This design was run with modified .lib files in place of the original ASAP7 PDK's. Gate delays, capacitances and power were changed (see the excerpt below), so these are not the results of the original ASAP7. The PDK's .lef, .gds and wire RC files are unchanged.

$ cat config.mk
export PLATFORM = asap7
export DESIGN_NAME = rv32_mem_arbiter
export DESIGN_NICKNAME = d
export VERILOG_FILES = /design/src/rtl/rv32_mem_arbiter.sv
export SDC_FILE = /design/constraint.sdc
export NUM_CORES = 1
export LEC_CHECK = 0
export ABC_AREA = 1
export BUFFER_PORTS_ARGS = -buffer_cell BUFx2_ASAP7_75t_R
export CAP_MARGIN = 30
export CORE_MARGIN = 1
export CORE_UTILIZATION = 48
export CORNER = TC
export DETAILED_ROUTE_END_ITERATION = 8
export PLACE_DENSITY_LB_ADDON = 0.15
export SKIP_LAST_GASP = 1
export SYNTH_ARGS = -nofsm -noshare
export SYNTH_HDL_FRONTEND = slang
export SYNTH_SLANG_ARGS = --single-unit
export TC_NLDM_LIB_FILES = /design/modified/asap7sc7p5t_AO_RVT_TT_nldm_211120.lib /design/modified/asap7sc7p5t_INVBUF_RVT_TT_nldm_220122.lib /design/modified/asap7sc7p5t_OA_RVT_TT_nldm_211120.lib /design/modified/asap7sc7p5t_SIMPLE_RVT_TT_nldm_211120.lib /design/modified/asap7sc7p5t_SEQ_RVT_TT_nldm_220123.lib
$ cat constraint.sdc
# times in ps, capacitances in fF
create_clock -name clk -period 350 [get_ports clk]
set_input_delay 70 -clock clk [delete_from_list [all_inputs] [get_ports clk]]
set_output_delay 70 -clock clk [all_outputs]
set_load 1 [all_outputs]
$ cat src/rtl/rv32_mem_arbiter.sv
`default_nettype none
// ============================================================================
// Module   : rv32_mem_arbiter
// Purpose  : Shares one memory bus port between instruction fetch (IF) and
//            load/store (MEM). Grants one requester at a time, alternating on
//            ties, registers the bus request and the completion, and aborts
//            bus cycles that exceed TIMEOUT_CYCLES with an error completion.
// Revision : 1.0 - initial release
// ============================================================================
module rv32_mem_arbiter #(
   parameter int TIMEOUT_CYCLES = 255
) (
   input  logic        clk,
   input  logic        rst_n,
   // instruction fetch requester
   input  logic        if_req_i,
   input  logic [31:0] if_addr_i,
   output logic        if_gnt_o,
   output logic        if_rvalid_o,
   output logic [31:0] if_rdata_o,
   output logic        if_err_o,
   // load/store requester
   input  logic        mem_req_i,
   input  logic        mem_we_i,
   input  logic [3:0]  mem_be_i,
   input  logic [31:0] mem_addr_i,
   input  logic [31:0] mem_wdata_i,
   output logic        mem_gnt_o,
   output logic        mem_rvalid_o,
   output logic [31:0] mem_rdata_o,
   output logic        mem_err_o,
   // shared bus
   output logic        bus_req_o,
   output logic        bus_we_o,
   output logic [3:0]  bus_be_o,
   output logic [31:0] bus_addr_o,
   output logic [31:0] bus_wdata_o,
   input  logic        bus_ack_i,
   input  logic [31:0] bus_rdata_i
);

   // Counter is never narrower than 8 bits so small timeouts keep headroom.
   localparam int c_cnt_w = ($clog2(TIMEOUT_CYCLES + 1) > 8) ? $clog2(TIMEOUT_CYCLES + 1) : 8;
   localparam bit c_tmo_en = (TIMEOUT_CYCLES != 0);
   localparam logic [c_cnt_w-1:0] c_cnt_last =
      (TIMEOUT_CYCLES == 0) ? '0 : c_cnt_w'(TIMEOUT_CYCLES - 1);

   typedef enum logic [1:0] {
      ST_IDLE     = 2'd0,
      ST_BUSY_IF  = 2'd1,
      ST_BUSY_MEM = 2'd2
   } state_t;

   state_t               r_state;
   state_t               w_state_nxt;
   logic                 r_last_was_mem;
   logic [c_cnt_w-1:0]   r_cnt;

   logic                 r_bus_req;
   logic                 r_bus_we;
   logic [3:0]           r_bus_be;
   logic [31:0]          r_bus_addr;
   logic [31:0]          r_bus_wdata;

   logic                 r_if_rvalid;
   logic [31:0]          r_if_rdata;
   logic                 r_if_err;
   logic                 r_mem_rvalid;
   logic [31:0]          r_mem_rdata;
   logic                 r_mem_err;

   logic                 w_grant_if;
   logic                 w_grant_mem;
   logic                 w_done;
   logic                 w_tmo;
   logic                 w_cnt_hit;

   assign w_cnt_hit = c_tmo_en && (r_cnt == c_cnt_last);

   // Next-state, grant selection and completion decode.
   always_comb begin
      w_state_nxt = r_state;
      w_grant_if  = 1'b0;
      w_grant_mem = 1'b0;
      w_done      = 1'b0;
      w_tmo       = 1'b0;
      case (r_state)
         ST_IDLE: begin
            // Grants are suppressed while reset is asserted.
            if (rst_n) begin
               if (mem_req_i && (!if_req_i || !r_last_was_mem)) begin
                  w_grant_mem = 1'b1;
                  w_state_nxt = ST_BUSY_MEM;
               end else if (if_req_i) begin
                  w_grant_if  = 1'b1;
                  w_state_nxt = ST_BUSY_IF;
               end
            end
         end
         ST_BUSY_IF, ST_BUSY_MEM: begin
            // An ack in the same cycle as the timeout wins.
            if (bus_ack_i) begin
               w_done      = 1'b1;
               w_state_nxt = ST_IDLE;
            end else if (w_cnt_hit) begin
               w_tmo       = 1'b1;
               w_state_nxt = ST_IDLE;
            end
         end
         default: w_state_nxt = ST_IDLE;
      endcase
   end

   // State register.
   always_ff @(posedge clk) begin
      if (!rst_n) begin
         r_state <= ST_IDLE;
      end else begin
         r_state <= w_state_nxt;
      end
   end

   // Bus request registers, timeout counter, tie-break flag and completions.
   always_ff @(posedge clk) begin
      if (!rst_n) begin
         r_last_was_mem <= 1'b0;
         r_cnt          <= '0;
         r_bus_req      <= 1'b0;
         r_bus_we       <= 1'b0;
         r_bus_be       <= 4'h0;
         r_bus_addr     <= 32'h0;
         r_bus_wdata    <= 32'h0;
         r_if_rvalid    <= 1'b0;
         r_if_rdata     <= 32'h0;
         r_if_err       <= 1'b0;
         r_mem_rvalid   <= 1'b0;
         r_mem_rdata    <= 32'h0;
         r_mem_err      <= 1'b0;
      end else begin
         r_if_rvalid  <= 1'b0;
         r_mem_rvalid <= 1'b0;
         if (w_grant_if || w_grant_mem) begin
            r_last_was_mem <= w_grant_mem;
            r_cnt          <= '0;
            r_bus_req      <= 1'b1;
            r_bus_we       <= w_grant_mem ? mem_we_i    : 1'b0;
            r_bus_be       <= w_grant_mem ? mem_be_i    : 4'hF;
            r_bus_addr     <= w_grant_mem ? mem_addr_i  : if_addr_i;
            r_bus_wdata    <= w_grant_mem ? mem_wdata_i : 32'h0;
         end else if (w_done || w_tmo) begin
            r_bus_req <= 1'b0;
            if (r_state == ST_BUSY_IF) begin
               r_if_rvalid <= 1'b1;
               r_if_rdata  <= w_done ? bus_rdata_i : 32'h0;
               r_if_err    <= w_tmo;
            end else begin
               r_mem_rvalid <= 1'b1;
               r_mem_rdata  <= (w_done && !r_bus_we) ? bus_rdata_i : 32'h0;
               r_mem_err    <= w_tmo;
            end
         end else if (r_bus_req && c_tmo_en) begin
            r_cnt <= r_cnt + c_cnt_w'(1);
         end
      end
   end

   assign if_gnt_o     = w_grant_if;
   assign mem_gnt_o    = w_grant_mem;
   assign if_rvalid_o  = r_if_rvalid;
   assign if_rdata_o   = r_if_rdata;
   assign if_err_o     = r_if_err;
   assign mem_rvalid_o = r_mem_rvalid;
   assign mem_rdata_o  = r_mem_rdata;
   assign mem_err_o    = r_mem_err;
   assign bus_req_o    = r_bus_req;
   assign bus_we_o     = r_bus_we;
   assign bus_be_o     = r_bus_be;
   assign bus_addr_o   = r_bus_addr;
   assign bus_wdata_o  = r_bus_wdata;

endmodule
`default_nettype wire

$ cat asap7_excerpts/config.mk
# From asap7/config.mk (excerpt)
# The design's config.mk overrides what is set with ?=.
export DONT_USE_CELLS          = *x1p*_ASAP7* *xp*_ASAP7*
export DONT_USE_CELLS          += SDF* ICG*
export IO_PLACER_H             ?= M4
export IO_PLACER_V             ?= M5
export PLACE_DENSITY ?= 0.60
export MIN_ROUTING_LAYER       ?= M2
export MIN_CLK_ROUTING_LAYER   ?= M4
export MAX_ROUTING_LAYER       ?= M7
$ cat asap7_excerpts/tech.lef
# From asap7/lef/asap7_tech_1x_201209.lef (excerpt)
LAYER M1
  TYPE ROUTING ;
  DIRECTION VERTICAL ;
  PITCH 0.036 ;
  WIDTH 0.018 ;
END M1
LAYER M2
  TYPE ROUTING ;
  DIRECTION HORIZONTAL ;
  WIDTH 0.018 ;
  PITCH 0.045 0.036 ;
END M2
LAYER M3
  TYPE ROUTING ;
  DIRECTION VERTICAL ;
  PITCH 0.036 ;
  WIDTH 0.018 ;
END M3
LAYER M4
  TYPE ROUTING ;
  DIRECTION HORIZONTAL ;
  PITCH 0.048 ;
  WIDTH 0.024 ;
END M4
LAYER M5
  TYPE ROUTING ;
  DIRECTION VERTICAL ;
  PITCH 0.048 ;
  WIDTH 0.024 ;
END M5
LAYER M6
  TYPE ROUTING ;
  DIRECTION HORIZONTAL ;
  PITCH 0.064 ;
  WIDTH 0.032 ;
END M6
LAYER M7
  TYPE ROUTING ;
  DIRECTION VERTICAL ;
  PITCH 0.064 ;
  WIDTH 0.032 ;
  TYPE ROUTING ;
  DIRECTION VERTICAL ;
END M7
# From asap7/lef/asap7sc7p5t_28_R_1x_220121a.lef (excerpt)
SITE asap7sc7p5t
  CLASS CORE ;
  SIZE 0.054 BY 0.270 ;
END asap7sc7p5t
$ cat asap7_excerpts/setRC.tcl
# From asap7/setRC.tcl (excerpt)
# kohm/um and fF/um, for estimates until the routed wires are extracted.
set_layer_rc -layer M2 -resistance 4.62311E-02 -capacitance 1.84542E-01
set_layer_rc -layer M3 -resistance 3.63251E-02 -capacitance 1.53955E-01
set_layer_rc -layer M4 -resistance 2.03083E-02 -capacitance 1.89434E-01
set_layer_rc -layer M5 -resistance 1.93005E-02 -capacitance 1.71593E-01
set_layer_rc -layer M6 -resistance 1.18619E-02 -capacitance 1.76146E-01
set_layer_rc -layer M7 -resistance 1.25311E-02 -capacitance 1.47030E-01
set_wire_rc -signal -resistance 3.23151E-02 -capacitance 1.73323E-01
set_wire_rc -clock -resistance 5.13971E-02 -capacitance 1.44549E-01
$ cat asap7_excerpts/modified/cells.lib
/* modified .lib: these are not the original PDK's values */
/* Excerpt of the modified library that the flow read. Cells: for some kinds of gate, the type with
   the most total area after synthesis of run 1. Some cells of the worst setup path after layout of
   run 1 are included. Some of that path's arcs have their delay table, with only the index points
   near the path's slews and loads. The other tables are samples, cut to their first index points.
   Units and nominal conditions, the same in each file, are given once. Other cells, attributes and
   tables are omitted. */
/* /design/modified/asap7sc7p5t_AO_RVT_TT_nldm_211120.lib (modified) */
library (asap7sc7p5t_AO_RVT_TT_nldm_211120) {
  delay_model : table_lookup;
  capacitive_load_unit (1,ff);
  leakage_power_unit : "1pW";
  time_unit : "1ps";
  voltage_unit : "1V";
  nom_voltage : 0.7;
  lu_table_template (delay_template_7x7_x1) {
    variable_1 : input_net_transition;
    variable_2 : total_output_net_capacitance;
  }
  cell (AO21x1_ASAP7_75t_R) {
    area : 0.08748;
    leakage_power () {
      value : 345.799;
    }
    pin (Y) {
      direction : output;
      function : "(A1 * A2) + (B)";
      max_capacitance : 46.08;
      timing () {
        related_pin : "A1";
        timing_sense : positive_unate;
        timing_type : combinational;
        cell_rise (delay_template_7x7_x1) {
          index_1 ("5, 10, 20");
          index_2 ("0.72, 1.44");
          values ( \
            "26.2525, 31.4051", \
            "27.9969, 33.147", \
            "31.2011, 36.3567" \
          );
        }
      }
    }
    pin (A1) {
      direction : input;
      capacitance : 0.505983;
    }
    pin (A2) {
      direction : input;
      capacitance : 0.518718;
    }
    pin (B) {
      direction : input;
      capacitance : 0.519371;
    }
  }
}
/* /design/modified/asap7sc7p5t_INVBUF_RVT_TT_nldm_220122.lib (modified) */
library (asap7sc7p5t_INVBUF_RVT_TT_nldm_211120) {
  lu_table_template (delay_template_7x7_x1) {
    variable_1 : input_net_transition;
    variable_2 : total_output_net_capacitance;
  }
  power_lut_template (power_template_7x7_x1) {
    variable_1 : input_transition_time;
    variable_2 : total_output_net_capacitance;
  }
  cell (BUFx2_ASAP7_75t_R) {
    area : 0.0729;
    leakage_power () {
      value : 270.123;
    }
    pin (Y) {
      direction : output;
      function : "A";
      max_capacitance : 92.16;
    }
    pin (A) {
      direction : input;
      capacitance : 0.475508;
    }
  }
  cell (BUFx6f_ASAP7_75t_R) {
    area : 0.1458;
    pin (Y) {
      direction : output;
      function : "A";
      max_capacitance : 184.32;
      timing () {
        related_pin : "A";
        timing_sense : positive_unate;
        timing_type : combinational;
        cell_fall (delay_template_7x7_x1) {
          index_1 ("10, 20");
          index_2 ("2.88, 5.76");
          values ( \
            "29.3584, 33.0941", \
            "35.2923, 38.975" \
          );
        }
      }
    }
    pin (A) {
      direction : input;
      capacitance : 1.07055;
    }
  }
  cell (INVx1_ASAP7_75t_R) {
    area : 0.04374;
    leakage_power () {
      value : 104.364;
    }
    pin (Y) {
      direction : output;
      function : "!A";
      max_capacitance : 46.08;
      internal_power () {
        related_pin : "A";
        rise_power (power_template_7x7_x1) {
          index_1 ("5, 10");
          index_2 ("0.72, 1.44, 2.88");
          values ( \
            "0.0899662, 0.0923202, 0.0939104", \
            "0.0860154, 0.0882361, 0.0889162" \
          );
        }
      }
    }
    pin (A) {
      direction : input;
      capacitance : 0.51454;
    }
  }
  cell (INVx2_ASAP7_75t_R) {
    area : 0.05832;
    pin (Y) {
      direction : output;
      function : "!A";
      max_capacitance : 92.16;
      timing () {
        related_pin : "A";
        timing_sense : negative_unate;
        timing_type : combinational;
        cell_fall (delay_template_7x7_x1) {
          index_1 ("40, 80");
          index_2 ("1.44, 2.88");
          values ( \
            "14.8678, 20.3841", \
            "19.3985, 27.0292" \
          );
        }
      }
    }
    pin (A) {
      direction : input;
      capacitance : 0.990032;
    }
  }
}
/* /design/modified/asap7sc7p5t_OA_RVT_TT_nldm_211120.lib (modified) */
library (asap7sc7p5t_OA_RVT_TT_nldm_211120) {
  lu_table_template (delay_template_7x7_x1) {
    variable_1 : input_net_transition;
    variable_2 : total_output_net_capacitance;
  }
  cell (OAI21x1_ASAP7_75t_R) {
    area : 0.11664;
    leakage_power () {
      value : 247.95;
    }
    pin (Y) {
      direction : output;
      function : "(!A1 * !A2) + (!B)";
      max_capacitance : 46.08;
      timing () {
        related_pin : "A2";
        timing_sense : negative_unate;
        timing_type : combinational;
        cell_rise (delay_template_7x7_x1) {
          index_1 ("20, 40");
          index_2 ("2.88, 5.76");
          values ( \
            "26.5131, 39.4982", \
            "32.3736, 45.698" \
          );
        }
      }
    }
    pin (A1) {
      direction : input;
      capacitance : 1.23476;
    }
    pin (A2) {
      direction : input;
      capacitance : 1.05727;
    }
    pin (B) {
      direction : input;
      capacitance : 1.38827;
    }
  }
}
/* /design/modified/asap7sc7p5t_SIMPLE_RVT_TT_nldm_211120.lib (modified) */
library (asap7sc7p5t_SIMPLE_RVT_TT_nldm_211120) {
  lu_table_template (delay_template_7x7_x1) {
    variable_1 : input_net_transition;
    variable_2 : total_output_net_capacitance;
  }
  power_lut_template (power_template_7x7_x1) {
    variable_1 : input_transition_time;
    variable_2 : total_output_net_capacitance;
  }
  cell (AND3x1_ASAP7_75t_R) {
    area : 0.08748;
    leakage_power () {
      value : 251.9;
    }
    pin (Y) {
      direction : output;
      function : "(A * B * C)";
      max_capacitance : 46.08;
    }
    pin (A) {
      direction : input;
      capacitance : 0.583857;
    }
    pin (B) {
      direction : input;
      capacitance : 0.547485;
    }
    pin (C) {
      direction : input;
      capacitance : 0.546767;
    }
  }
  cell (AND3x4_ASAP7_75t_R) {
    area : 0.20412;
    pin (Y) {
      direction : output;
      function : "(A * B * C)";
      max_capacitance : 184.32;
      timing () {
        related_pin : "A";
        timing_sense : positive_unate;
        timing_type : combinational;
        cell_fall (delay_template_7x7_x1) {
          index_1 ("10, 20, 40");
          index_2 ("2.88, 5.76");
          values ( \
            "27.9003, 31.712", \
            "31.9507, 35.7481", \
            "39.786, 43.5665" \
          );
        }
      }
    }
    pin (A) {
      direction : input;
      capacitance : 0.984962;
    }
    pin (B) {
      direction : input;
      capacitance : 0.943315;
    }
    pin (C) {
      direction : input;
      capacitance : 0.974943;
    }
  }
  cell (NAND2x1_ASAP7_75t_R) {
    area : 0.08748;
    leakage_power () {
      value : 130.467;
    }
    pin (Y) {
      direction : output;
      function : "(!A) + (!B)";
      max_capacitance : 46.08;
      timing () {
        related_pin : "A";
        timing_sense : negative_unate;
        timing_type : combinational;
        cell_rise (delay_template_7x7_x1) {
          index_1 ("5, 10");
          index_2 ("0.72, 1.44");
          values ( \
            "9.6507, 12.4074", \
            "11.246, 14.0932" \
          );
        }
      }
      internal_power () {
        related_pin : "B";
        rise_power (power_template_7x7_x1) {
          index_1 ("5, 10, 20");
          index_2 ("0.72, 1.44");
          values ( \
            "0.122154, 0.127013", \
            "0.117348, 0.121155", \
            "0.112594, 0.115491" \
          );
        }
      }
    }
    pin (A) {
      direction : input;
      capacitance : 1.11891;
    }
    pin (B) {
      direction : input;
      capacitance : 1.11907;
    }
  }
  cell (NOR2x1_ASAP7_75t_R) {
    area : 0.08748;
    leakage_power () {
      value : 210.081;
    }
    pin (Y) {
      direction : output;
      function : "(!A * !B)";
      max_capacitance : 46.08;
      timing () {
        related_pin : "A";
        timing_sense : negative_unate;
        timing_type : combinational;
        cell_rise (delay_template_7x7_x1) {
          index_1 ("5, 10");
          index_2 ("0.72, 1.44");
          values ( \
            "15.5735, 20.2814", \
            "18.0966, 22.8416" \
          );
        }
      }
    }
    pin (A) {
      direction : input;
      capacitance : 0.961306;
    }
    pin (B) {
      direction : input;
      capacitance : 0.976493;
    }
  }
  cell (OR2x2_ASAP7_75t_R) {
    area : 0.08748;
    leakage_power () {
      value : 331.911;
    }
    pin (Y) {
      direction : output;
      function : "(A) + (B)";
      max_capacitance : 92.16;
      timing () {
        related_pin : "A";
        timing_sense : positive_unate;
        timing_type : combinational;
        cell_rise (delay_template_7x7_x1) {
          index_1 ("5, 10, 20");
          index_2 ("1.44, 2.88");
          values ( \
            "28.7828, 34.0311", \
            "31.5272, 36.8003", \
            "36.7657, 41.9707" \
          );
        }
      }
    }
    pin (A) {
      direction : input;
      capacitance : 0.425642;
    }
    pin (B) {
      direction : input;
      capacitance : 0.437442;
    }
  }
  cell (XOR2x2_ASAP7_75t_R) {
    area : 0.16038;
    leakage_power () {
      value : 440.303;
    }
    pin (Y) {
      direction : output;
      function : "(A * !B) + (!A * B)";
      max_capacitance : 92.16;
      timing () {
        related_pin : "A";
        timing_sense : positive_unate;
        timing_type : combinational;
        when : "!B";
        cell_rise (delay_template_7x7_x1) {
          index_1 ("5, 10, 20");
          index_2 ("1.44, 2.88, 5.76");
          values ( \
            "22.3974, 26.1959, 32.7059", \
            "23.5703, 27.3662, 33.8761", \
            "25.7451, 29.5233, 36.0105" \
          );
        }
      }
    }
    pin (A) {
      direction : input;
      capacitance : 1.05896;
    }
    pin (B) {
      direction : input;
      capacitance : 1.11784;
    }
  }
}
/* /design/modified/asap7sc7p5t_SEQ_RVT_TT_nldm_220123.lib (modified) */
library (asap7sc7p5t_SEQ_RVT_TT_nldm_220123) {
  lu_table_template (delay_template_7x7) {
    variable_1 : input_net_transition;
    variable_2 : total_output_net_capacitance;
  }
  power_lut_template (passive_power_template_7x1) {
    variable_1 : input_transition_time;
  }
  cell (DFFHQNx1_ASAP7_75t_R) {
    area : 0.2916;
    leakage_power () {
      value : 443.392;
    }
    pin (QN) {
      direction : output;
      function : "IQN";
      max_capacitance : 46.08;
      timing () {
        related_pin : "CLK";
        timing_sense : non_unate;
        timing_type : rising_edge;
        cell_fall (delay_template_7x7) {
          index_1 ("20, 40");
          index_2 ("1.44, 2.88");
          values ( \
            "60.6469, 69.7102", \
            "66.7831, 75.8445" \
          );
        }
      }
    }
    pin (CLK) {
      direction : input;
      capacitance : 0.417768;
      internal_power () {
        when : "(!D * !QN)";
        fall_power (passive_power_template_7x1) {
          index_1 ("5, 10, 20");
          values ( \
            "0.384471, 0.382171, 0.378219" \
          );
        }
      }
    }
    pin (D) {
      direction : input;
      capacitance : 0.491763;
    }
    ff (IQN,IQNN) {
      clocked_on : "CLK";
      next_state : "!D";
    }
  }
}
Results with the modified .lib:
* After elaboration in Yosys (flattened, before gate mapping)
Cells that the tools add are included.
** Word-level totals
- Register bits :: 149
- Bits of input ports :: 138
- Output and inout port bits :: 140
- Word-level logic and storage cells :: 68
** Cells by class
- Add/sub/neg operators :: 1
- Eq/ne operators :: 5
- Mux-type cells :: 27
- Bitwise operators :: 4
- Reductions and logical operators :: 17
** Operators with widths (count)
- 32-bit two-way mux :: 4
- 1-bit two-way mux :: 17
- 8-bit by 1-bit adder with 8-bit output (second input constant) :: 1
- 8-bit equality test (second input constant) :: 1
- 2-bit two-way mux :: 4
- 3-bit != test (second input constant) :: 2
- 3-bit AND reduction :: 2
- 4-bit two-way mux :: 1
- 1-bit NOT :: 4
- 2-bit case mux with 2 select lines :: 1
- 2-bit AND reduction :: 2
- 2-bit OR reduction :: 2
- 1-bit logical NOT :: 3
- 1-bit logical OR :: 3
- 3-bit OR reduction :: 1
- 2-bit by 1-bit equality test with 1-bit output (second input constant) :: 1
- 2-bit equality test (second input constant) :: 1
- 1-bit logical AND :: 2
- 2-bit logical NOT :: 1
- 2-bit nonzero test :: 1

* Depth between registers and ports, before layout
Gate-level depths: netlist of run 1.
- Depth after elaboration :: 9
- Depth in mapped cells :: 12
- Depth with buffers taken out :: 11

* Worst setup path after synthesis of run 1
No wires, ideal clock.
- Path type :: reg-to-reg
- Start :: register r_cnt[3]
- End :: register r_if_rdata[10], in the netlist if_rdata_o[10]
- Setup time :: 21.5 ps
- Arrival time :: 352.6 ps
- Data required time :: 328.5 ps
- Setup slack :: -24.1 ps
- Stages on the path, launching flop included :: 10
- Path buffers :: 1
- Clock period less this slack :: 374.1 ps
- Cells stage by stage :: DFFHQNx1 > NOR2x1 > NAND2x1 > INVx1 > NAND3x1 > OAI21x1 > BUFx4f > OAI21x1 > NAND2x1 > INVx1
** On the way
- Word-level cells in the longest chain between the ends :: 6
** Ends and longest elaborated chain
- start, declared :: line 57 : logic [c_cnt_w-1:0] r_cnt;
- start signal, assigned :: line 162 : r_cnt <= r_cnt + c_cnt_w'(1);
- 8-bit equality test :: line 78 : assign w_cnt_hit = c_tmo_en && (r_cnt == c_cnt_last);
- 1-bit two-way mux :: line 105 : end else if (w_cnt_hit) begin
- 1-bit two-way mux :: line 102 : if (bus_ack_i) begin
- 1-bit two-way mux :: line 87 : case (r_state)
- 1-bit logical OR :: line 150 : end else if (w_done || w_tmo) begin
- 3-bit AND reduction (no line)
- end signal, assigned :: line 154 : r_if_rdata <= w_done ? bus_rdata_i : 32'h0;
- end, declared :: line 66 : logic [31:0] r_if_rdata;
Every way passes these cells.
A chain may end at the register's enable or synchronous reset.

* Worst setup path after layout of run 1
- Start :: register r_last_was_mem
- End :: output port mem_gnt_o
** On the way
- Word-level cells in the longest chain between the ends :: 6
** Ends and longest elaborated chain
- start, declared :: line 56 : logic r_last_was_mem;
- start signal, assigned :: line 143 : r_last_was_mem <= w_grant_mem;
- 1-bit logical NOT :: line 91 : if (mem_req_i && (!if_req_i || !r_last_was_mem)) begin
- 1-bit logical OR :: line 91
- 1-bit logical AND :: line 91
- 1-bit two-way mux :: line 91
- 1-bit two-way mux :: line 90 : if (rst_n) begin
- 1-bit two-way mux :: line 87
- end, declared :: line 28 : output logic mem_gnt_o,
Every way passes these cells.

* Use of the excerpt's cells after synthesis of run 1
** Instances and area
- DFFHQNx1 :: count 149, total area 43.448 µm²
- NAND2x1 :: count 252, total area 22.045 µm²
- INVx1 :: count 307, total area 13.428 µm²
- OAI21x1 :: count 80, total area 9.331 µm²
- NOR2x1 :: count 40, total area 3.499 µm²
- AO21x1 :: count 33, total area 2.887 µm²
- BUFx2 :: count 18, total area 1.312 µm²
- BUFx6f :: count 9, total area 1.312 µm²
- XOR2x2 :: count 5, total area 0.802 µm²
- AND3x1 :: count 2, total area 0.175 µm²
- INVx2 :: count 2, total area 0.117 µm²
- OR2x2 :: count 1, total area 0.087 µm²
- other types (13) :: count 154, total area 22.861 µm²
- all cells :: count 1052, total area 121.306 µm²

* Worst setup path after layout of run 1, arc by arc
Loads are pin plus wire capacitance. Wire resistance can move a delay away from a plain table lookup.
** Launch
- Path type :: reg-to-output
- Launch clock arrival :: 143.0 ps
** Arcs
- DFFHQNx1 :: pins CLK to QN, transitions rise to fall, input wire delay 0.0 ps, input slew 26.7 ps, fanout 2, output load 2.09 fF, arc delay 66.7 ps, output arrival 209.7 ps
- OAI21x1 :: pins A2 to Y, transitions fall to rise, input wire delay 0.3 ps, input slew 33.0 ps, fanout 3, output load 3.12 fF, arc delay 31.3 ps, output arrival 241.3 ps
- INVx2 :: pins A to Y, transitions rise to fall, input wire delay 0.1 ps, input slew 42.7 ps, fanout 2, output load 1.78 fF, arc delay 16.5 ps, output arrival 257.8 ps
- AND3x4 :: pins A to Y, transitions fall to fall, input wire delay 0.1 ps, input slew 18.6 ps, fanout 2, output load 1.81 fF, arc delay 29.9 ps, output arrival 287.9 ps
- BUFx6f :: pins A to Y, transitions fall to fall, input wire delay 0.1 ps, input slew 11.2 ps, fanout 2, output load 2.07 fF, arc delay 29.0 ps, output arrival 317.0 ps
- BUFx6f :: pins A to Y, transitions fall to fall, input wire delay 0.4 ps, input slew 11.6 ps, fanout 1, output load 2.07 fF, arc delay 29.2 ps, output arrival 346.5 ps
** End of the path
- Arrival time :: 347.0 ps
- Data required time :: 280.0 ps
- Setup slack :: -67.0 ps

Results with the modified .lib:
==> flow_summary.yaml, run 1 <==
route:
  avgRoutedWirePerCell_um: 1.65
  route.m4.wl_um: 368
  wl_m3_mm: 1.34
  drt_iter0_drc: 79
  drtPass1Iterations: 3
  viasPerCell: 5.67
  wl_mm: 2.84
  drcViolationCount: 0
  wl_m2_mm: 1.00
  ant_nets: 0
  num_vias: 9775
synth:
  avgSynthCellArea_sq_um: 0.115
  postSynthCellCount: 1052
  yosys_warnings: 1
  synthSimpleGateAreaFrac: 0.366
  synth_cell_type_count: 25
  synth_seq_cells: 149
  synth.cell_area_sq_um: 121
  yosysSeqAreaShare: 0.358
  synthXorXnorAreaFrac: 0.00925
  synthAdderAreaFrac: 0
  synth_comb_area_leader: "simple AND/OR/NAND/NOR gates"
  synth_compound_area_frac: 0.108
  synth_nets: 1190
worst_setup_path:
  path_class: "reg2out"
  reg2regPathDepth: 11
  reg2reg_setup_slack_ps: -48
  critPathArrivalTime_ps: 347
  startpoint_type: "flop"
  required_ps: 280
  endpoint_kind: "output port"
  regToRegStartpoint: "r_state[1]"
  rr_endpoint: "if_rdata_o[6]"
  cp_max_fo: 3
floorplanning:
  fp.dieArea_sq_um: 320
  dieHeight_um: 17.9
  ios: 278
  die_w_um: 17.9
  fp.coreArea_sq_um: 248
  initial_core_util: 0.490
  row_count: 58
finish:
  final_nets: 1732
  fillers: 1198
  fin_area_sq_um: 179
  mostFrequentLayoutCells: "BUFx2 (466), INVx1 (299), NAND2x1 (240), DFFHQNx1 (149), NAND3x1 (111)"
  final_common_cell: "BUFx2"
  drive_gt1_frac: 0.405
  layoutNonFillerInstCount: 1723
  antenna_cells: 0
  synthToLayoutAreaGrowth_pct: 47.2
worst_hold_path:
  min_path_cells: 6
  holdCritStartpoint: "mem_addr_i[11]"
  holdPathEnd: "bus_addr_o[11]"
  hold_path.class: "in2reg"
grt:
  grt-ovfl-total: 0
  grt_pass1_wl_mm: 4.37
  grt_pass1_vias: 9446
  grt_max_degree: 38
  grt.total_usage: 0.104
placement:
  placedCellCount: 1454
  place_ws_ps: -37.5
  gp_routability_congestion: 0.557
  place_area_sq_um: 147
  portBuffers: 277
  dp_hpwl_mm: 1.94
sta:
  fmax_mhz: 2400
  period_minus_slack_ps: 417
  max_slew_margin: 0.464
  setup_viol: 83
  rsz0062_at_grt: "true"
  fin_ws_ps: -67.0
  fin_crit_sh: 1.19
  tns_ps: -2803
  whs_ps: 4.77
  fin_skew_ps: 8.47
  slew_viol_final: 0
  worst_pin_slew_ps: 172
  hold_viol_final: 0
power:
  power_leakage_nw: 336
  seqPwrFrac: 0.307
  intPower_mw: 0.831
  ir_worst_vdd_mv: 3.10
  p_per_area_nw_per_um2: 7290
  switchingPower_mw: 0.471
  switching_share: 0.362
  combPwrFrac: 0.311
  clock_power_share: 0.382
clock_network:
  path_clk_slew_ps: 29
  numCtsBuffers: 17
  clkLatencyLatePin_ps: 144
  h-tree-depth: 4
  cts_tree: "built"
  cts.sinks: 149
  cts.path.max_buffers: 2
  cts_root_buf: "BUFx4"
run_status:
  violations: "setup timing"
  status: "finished with violations"
run:
  cap_viol_max_count: 0
## layer usage
| metal | global-route usage | share of wire | vias up |
|---|---|---|---|
| M7 | 0 | 0 | - |
| M6 | 0 | 0 | 0 |
| M4 | 0.0586 | 0.13 | 154 |
| M3 | 0.203 | 0.47 | 573 |
| M5 | 0.0331 | 0.047 | 0 |
| M1 | - | - | 4124 |
| M2 | 0.215 | 0.35 | 4924 |
## stage by stage
step / power (mW) / util
4_1_cts: 1.27 / 0.689
3_5_place_dp: 0.737 / 0.594
3_3_place_gp: 0.735 / 0.594
6_report: 1.30 / 0.721
5_1_grt: 1.35 / 0.721
2_1_floorplan: 0.640 / -
## cell usage after synthesis (all sizes together)
library cell / n / area, sq um
AND3: 2 / 0.175
AO21: 33 / 2.89
AOI21: 5 / 0.583
BUF: 54 / 5.60
DFFHQN: 149 / 43.4
INV: 310 / 13.6
NAND2: 255 / 22.5
NAND3: 113 / 18.1
NOR2: 40 / 3.50
OA21: 1 / 0.102
OAI21: 80 / 9.33
OAI22: 1 / 0.146
OR2: 1 / 0.0875
OR3: 1 / 0.0875
XNOR2: 2 / 0.321
XOR2: 5 / 0.802
## flip-flops by register name (all words and copies together), names as in the netlist
signal          cells
mem_err_o           1
if_err_o            1
if_rdata_o         32
r_state             2
bus_req_o           1
bus_we_o            1
bus_addr_o         32
bus_wdata_o        32
r_last_was_mem      1
mem_rdata_o        32
if_rvalid_o         1
mem_rvalid_o        1
r_cnt               8
bus_be_o            4
## cell type report
| cell class | count | area (sq um) | area share |
|---|---|---|---|
| Sequential cell | 149 | 43.4 | 0.243 |
| Inverter | 310 | 13.9 | 0.0776 |
| Timing Repair Buffer | 575 | 50.0 | 0.280 |
| Multi-Input combinational cell | 541 | 60.4 | 0.338 |
| Clock buffer | 24 | 5.79 | 0.0324 |
| Clock inverter | 8 | 1.76 | 0.00988 |
| Tap cell | 116 | 3.38 | 0.0189 |
## repair_timing
item | CTS | global route
gates cloned | 4 | 13
pin swaps | 9 | 10
hold buffers | 181 | 11
setup buffers | 13 | 18
endpoints found under the setup margin | 24 | 137
endpoints found under the hold margin | 133 | 8
resized for setup | 29 | 82
## power by group through the flow
stage / clock [mW] / combinational, mW / sequential, mW
final: 0.497 / 0.405 / 0.399
after global routing: 0.520 / 0.428 / 0.402
after CTS: 0.505 / 0.367 / 0.398
after detailed placement: 0 / 0.324 / 0.413
after global placement: 0 / 0.322 / 0.413
after floorplan: 0 / 0.229 / 0.411
## worst max-delay path by stage
stage	slack [ps]	depth (start not counted)	to	from
6_report	-67	5	mem_gnt_o	r_last_was_mem
5_1_grt	-83	5	mem_gnt_o	r_last_was_mem
4_1_cts	-70	5	mem_gnt_o	r_last_was_mem
3_5_place_dp	-38	8	bus_wdata_o[15]	if_req_i
3_3_place_gp	-34	8	bus_wdata_o[8]	if_req_i
2_1_floorplan	0.1	9	if_rdata_o[10]	r_cnt[3]
## worst max-delay path: stages, from the launching register on
cell and delay (ps):
DFFHQNx1 67, OAI21x1 31, INVx2 16, AND3x4 30, BUFx6f 29, BUFx6f 29
## logic make-up after synthesis
family	count (synthesis)
buf+inv	364
compound gates	120
simple gates	412
flops	149
xor+xnor	7
(Power assumes the default switching activity.)
==> inputs of run 2 (changes only) <==
- BUFFER_PORTS_ARGS: -buffer_cell BUFx2_ASAP7_75t_R -> -buffer_cell BUFx4_ASAP7_75t_R
Results with the modified .lib:
==> flow_summary.yaml, run 2 (synthesis gave the netlist of run 1 again) <==
sta:
  fin_skew_ps: 10.9
  setup_viol: 112
  whs_ps: 8.03
  period_minus_slack_ps: 406
  worst_pin_slew_ps: 226
  hold_viol_final: 0
  fmax_mhz: 2460
  max_slew_margin: 0.293
  fin_ws_ps: -56.3
  rsz0062_at_grt: "true"
  slew_viol_final: 0
  fin_crit_sh: 1.16
power:
  switching_share: 0.371
  seqPwrFrac: 0.306
  ir_worst_vdd_mv: 3.91
  intPower_mw: 0.816
  power_leakage_nw: 390
  combPwrFrac: 0.349
  p_per_area_nw_per_um2: 6850
  clock_power_share: 0.345
  switchingPower_mw: 0.482
floorplanning:
  fp.coreArea_sq_um: 248
  initial_core_util: 0.490
  die_w_um: 17.9
  fp.dieArea_sq_um: 320
  ios: 278
  row_count: 58
  dieHeight_um: 17.9
grt:
  grt_pass1_wl_mm: 4.27
  grt-ovfl-total: 0
  grt.total_usage: 0.102
  grt_max_degree: 41
  grt_pass1_vias: 9193
placement:
  place_ws_ps: -52.8
  gp_routability_congestion: 0.565
  portBuffers: 277
  placedCellCount: 1450
  dp_hpwl_mm: 1.94
clock_network:
  cts_root_buf: "BUFx4"
  clkLatencyLatePin_ps: 145
  numCtsBuffers: 17
  cts.path.max_buffers: 2
  cts.sinks: 149
  h-tree-depth: 4
  path_clk_slew_ps: 29
  cts_tree: "built"
finish:
  antenna_cells: 0
  fillers: 1127
  layoutNonFillerInstCount: 1738
  mostFrequentLayoutCells: "INVx1 (265), NAND2x1 (225), BUFx4 (198), BUFx2 (156), DFFHQNx1 (149)"
  drive_gt1_frac: 0.438
  final_common_cell: "INVx1"
  synthToLayoutAreaGrowth_pct: 56.2
  final_nets: 1747
route:
  drcViolationCount: 0
  avgRoutedWirePerCell_um: 1.68
  ant_nets: 0
  route.m4.wl_um: 405
  viasPerCell: 5.68
  wl_m2_mm: 1.01
  wl_m3_mm: 1.39
  drtPass1Iterations: 4
  num_vias: 9866
  drt_iter0_drc: 136
  wl_mm: 2.93
run_status:
  status: "finished with violations"
  violations: "setup timing"
worst_setup_path:
  required_ps: 280
  critPathArrivalTime_ps: 336
  endpoint_kind: "output port"
  path_class: "reg2out"
  startpoint_type: "flop"
  cp_max_fo: 4
worst_hold_path:
  hold_path.class: "in2reg"
run:
  cap_viol_max_count: 0
run 2: final cells by class:
class / instances / area (sq um) / area share
clock buffer: 22 / 4.72 / 0.0249
inverter: 310 / 14.3 / 0.0756
timing repair buffer: 591 / 60.6 / 0.320
sequential: 149 / 43.4 / 0.229
tap: 116 / 3.38 / 0.0178
multi-input combinational: 540 / 60.7 / 0.320
clock inverter: 10 / 2.39 / 0.0126
run 2: stage by stage:
| stage | instance area (sq um) | TNS [ps] | utilization | power (mW) |
|---|---|---|---|---|
| 2_1_floorplan | 122 | 0 | - | 0.640 |
| 3_5_place_dp | 155 | -2587 | 0.625 | 0.764 |
| 3_3_place_gp | 155 | -2335 | 0.625 | 0.763 |
| 5_1_grt | 190 | -3992 | 0.765 | 1.35 |
| 4_1_cts | 174 | -1081 | 0.702 | 1.24 |
| 6_report | 190 | -2567 | 0.765 | 1.30 |
run 2: critical path, stage by stage, from the launching register on:
cell and delay [ps]:
DFFHQNx1 65, NAND2x1 21, INVx3 15, NAND3x1 22
INVx2 12, NAND2x1 14, INVx2 12, BUFx6f 30
run 2: per-layer routing:
metal	GRT usage	up-vias	share of wire
M7	0	-	0
M4	0.0671	145	0.14
M3	0.191	618	0.48
M2	0.211	4949	0.35
M1	-	4154	-
M5	0.0316	0	0.040
M6	0	0	0
run 2: worst paths after layout:
| kind | from | endpoint | slack [ps] | cells after the start |
|---|---|---|---|---|
| setup reg to reg | r_last_was_mem | bus_wdata_o[17] | -44 | 8 |
| setup / recovery | r_state[1] | if_gnt_o | -56 | 7 |
| hold / removal | mem_wdata_i[19] | bus_wdata_o[19] | 8 | 3 |
| hold reg to reg | r_last_was_mem | r_last_was_mem | 62 | 1 |
run 2: power by group through the flow:
stage / clock [mW] / sequential, mW / combinational [mW]
2_1_floorplan: 0 / 0.411 / 0.229
5_1_grt: 0.471 / 0.399 / 0.476
4_1_cts: 0.454 / 0.398 / 0.386
3_5_place_dp: 0 / 0.413 / 0.351
6_report: 0.448 / 0.397 / 0.453
3_3_place_gp: 0 / 0.413 / 0.350
run 2: what timing repair did:
item / CTS / global route
hold endpoints to repair: 134 / 21
pin swaps: 5 / 8
setup buffers: 11 / 80
hold buffers: 134 / 21
endpoints found under the setup margin: 7 / 237
gates cloned: 4 / 9
resized for setup: 24 / 200
==> inputs of run 3 (changes only) <==
- PLACE_DENSITY: default -> 0.78
- PLACE_DENSITY_LB_ADDON: 0.15 -> default
Results with the modified .lib:
==> flow_summary.yaml, run 3 (synthesis gave the netlist of run 1 again) <==
run_status:
  status: "finished with violations"
  violations: "setup timing"
sta:
  fin_ws_ps: -68.8
  fin_crit_sh: 1.20
  setup_viol: 137
  fmax_mhz: 2390
  max_slew_margin: 0.516
  fin_skew_ps: 8.89
  slew_viol_final: 0
  worst_pin_slew_ps: 155
  period_minus_slack_ps: 419
  rsz0062_at_grt: "true"
  tns_ps: -4183
  hold_viol_final: 0
route:
  drcViolationCount: 0
  wl_m2_mm: 1.05
  avgRoutedWirePerCell_um: 1.91
  wl_mm: 3.33
  drt_iter0_drc: 145
  drtPass1Iterations: 4
  wl_m3_mm: 1.70
  ant_nets: 0
  num_vias: 10207
  route.m4.wl_um: 436
  viasPerCell: 5.85
power:
  power_leakage_nw: 388
  p_per_area_nw_per_um2: 6810
  ir_worst_vdd_mv: 3.23
finish:
  fin_area_sq_um: 190
  drive_gt1_frac: 0.436
  final_util: 0.767
  final_nets: 1753
  synthToLayoutAreaGrowth_pct: 56.7
  fillers: 1056
  final_common_cell: "INVx1"
  mostFrequentLayoutCells: "INVx1 (279), NAND2x1 (227), BUFx4 (193), BUFx2 (161), DFFHQNx1 (149)"
  antenna_cells: 0
floorplanning:
  row_count: 58
  die_w_um: 17.9
  fp.dieArea_sq_um: 320
  dieHeight_um: 17.9
  fp.coreArea_sq_um: 248
  ios: 278
  initial_core_util: 0.490
worst_setup_path:
  cp_max_fo: 2
  path_class: "reg2out"
  endpoint_kind: "output port"
  reg2reg_setup_slack_ps: -67
  required_ps: 280
  startpoint_type: "flop"
  critPathArrivalTime_ps: 349
clock_network:
  cts.sinks: 149
  cts.path.max_buffers: 2
  clkLatencyLatePin_ps: 144
  cts_tree: "built"
  h-tree-depth: 4
  path_clk_slew_ps: 27
  numCtsBuffers: 17
  cts_root_buf: "BUFx4"
grt:
  grt_pass1_wl_mm: 4.40
  grt_max_degree: 37
  grt_pass1_vias: 9236
  grt.total_usage: 0.105
  grt-ovfl-total: 0
run:
  cap_viol_max_count: 0
placement:
  place_area_sq_um: 154
  dp_hpwl_mm: 2.00
  gp_routability_congestion: 0.563
  place_ws_ps: -40.8
  portBuffers: 277
worst_hold_path:
  hold_path.class: "in2reg"
[run 3: changes by cell type in the layout (fill, tap and decap cells not counted), moves of 8 or more]
cell,before,now
INVx2,43,27
BUFx6f,32,47
INVx1,265,279
NAND3x1,112,103
NAND3x2,1,10
BUFx12f,23,15
[run 3: path summary, 6_finish.rpt]
check / to / depth (start not counted) / from
setup / recovery: if_gnt_o / 7 / r_last_was_mem
hold / removal: bus_req_o / 3 / rst_n
setup reg to reg: if_rdata_o[14] / 11 / r_state[0]
hold reg to reg: if_rdata_o[17] / 3 / if_rdata_o[17]
[run 3: cell type report]
class                      count  area (sq um)  share of cell area
multi-input combinational    539          61.6               0.324
timing repair buffer         598          60.5               0.318
sequential                   149          43.4               0.229
inverter                     310          14.1              0.0743
clock buffer                  20          4.13              0.0217
tap                          116          3.38              0.0178
clock inverter                12          2.86              0.0150
[run 3: per-stage QoR]
step / hold WS [ps] / std cells / power (mW)
6_report: 10.1 / 1744 / 1.29
5_1_grt: 1.83 / 1744 / 1.34
4_1_cts: 3.00 / 1617 / 1.21
3_5_place_dp: 71.5 / 1448 / 0.764
3_3_place_gp: 71.0 / 1448 / 0.761
2_1_floorplan: 61.3 / 1052 / 0.640
[run 3: layer usage]
layer,up-vias,track usage,share of wire
M5,0,0.0347,0.042
M1,4157,-,-
M3,644,0.199,0.51
M6,0,0,0
M7,-,0,0
M2,5247,0.215,0.32
M4,159,0.0665,0.13
[run 3: worst max-delay path, cell delays in order (launching register included)]
cell	delay, ps
DFFHQNx1	68
OAI21x1	20
BUFx6f	39
NAND3x2	14
INVx3	12
NAND2x2	12
INVx2	11
BUFx6f	28
[run 3: where the power goes]
group	total, mW	internal (mW)	switching (mW)	leakage, nW
combinational	0.460	0.197	0.262	308
sequential	0.399	0.377	0.0222	64.0
clock	0.436	0.215	0.220	16.3
total	1.29	0.789	0.505	388
[run 3: timing repair]
item | 4_1_cts | 5_1_grt
resized for setup | 10 | 211
endpoints found under the hold margin | 134 | 27
gates cloned | 0 | 16
endpoints found under the setup margin | 4 | 229
hold buffers | 134 | 27
pin swaps | 3 | 7
setup buffers | 4 | 85
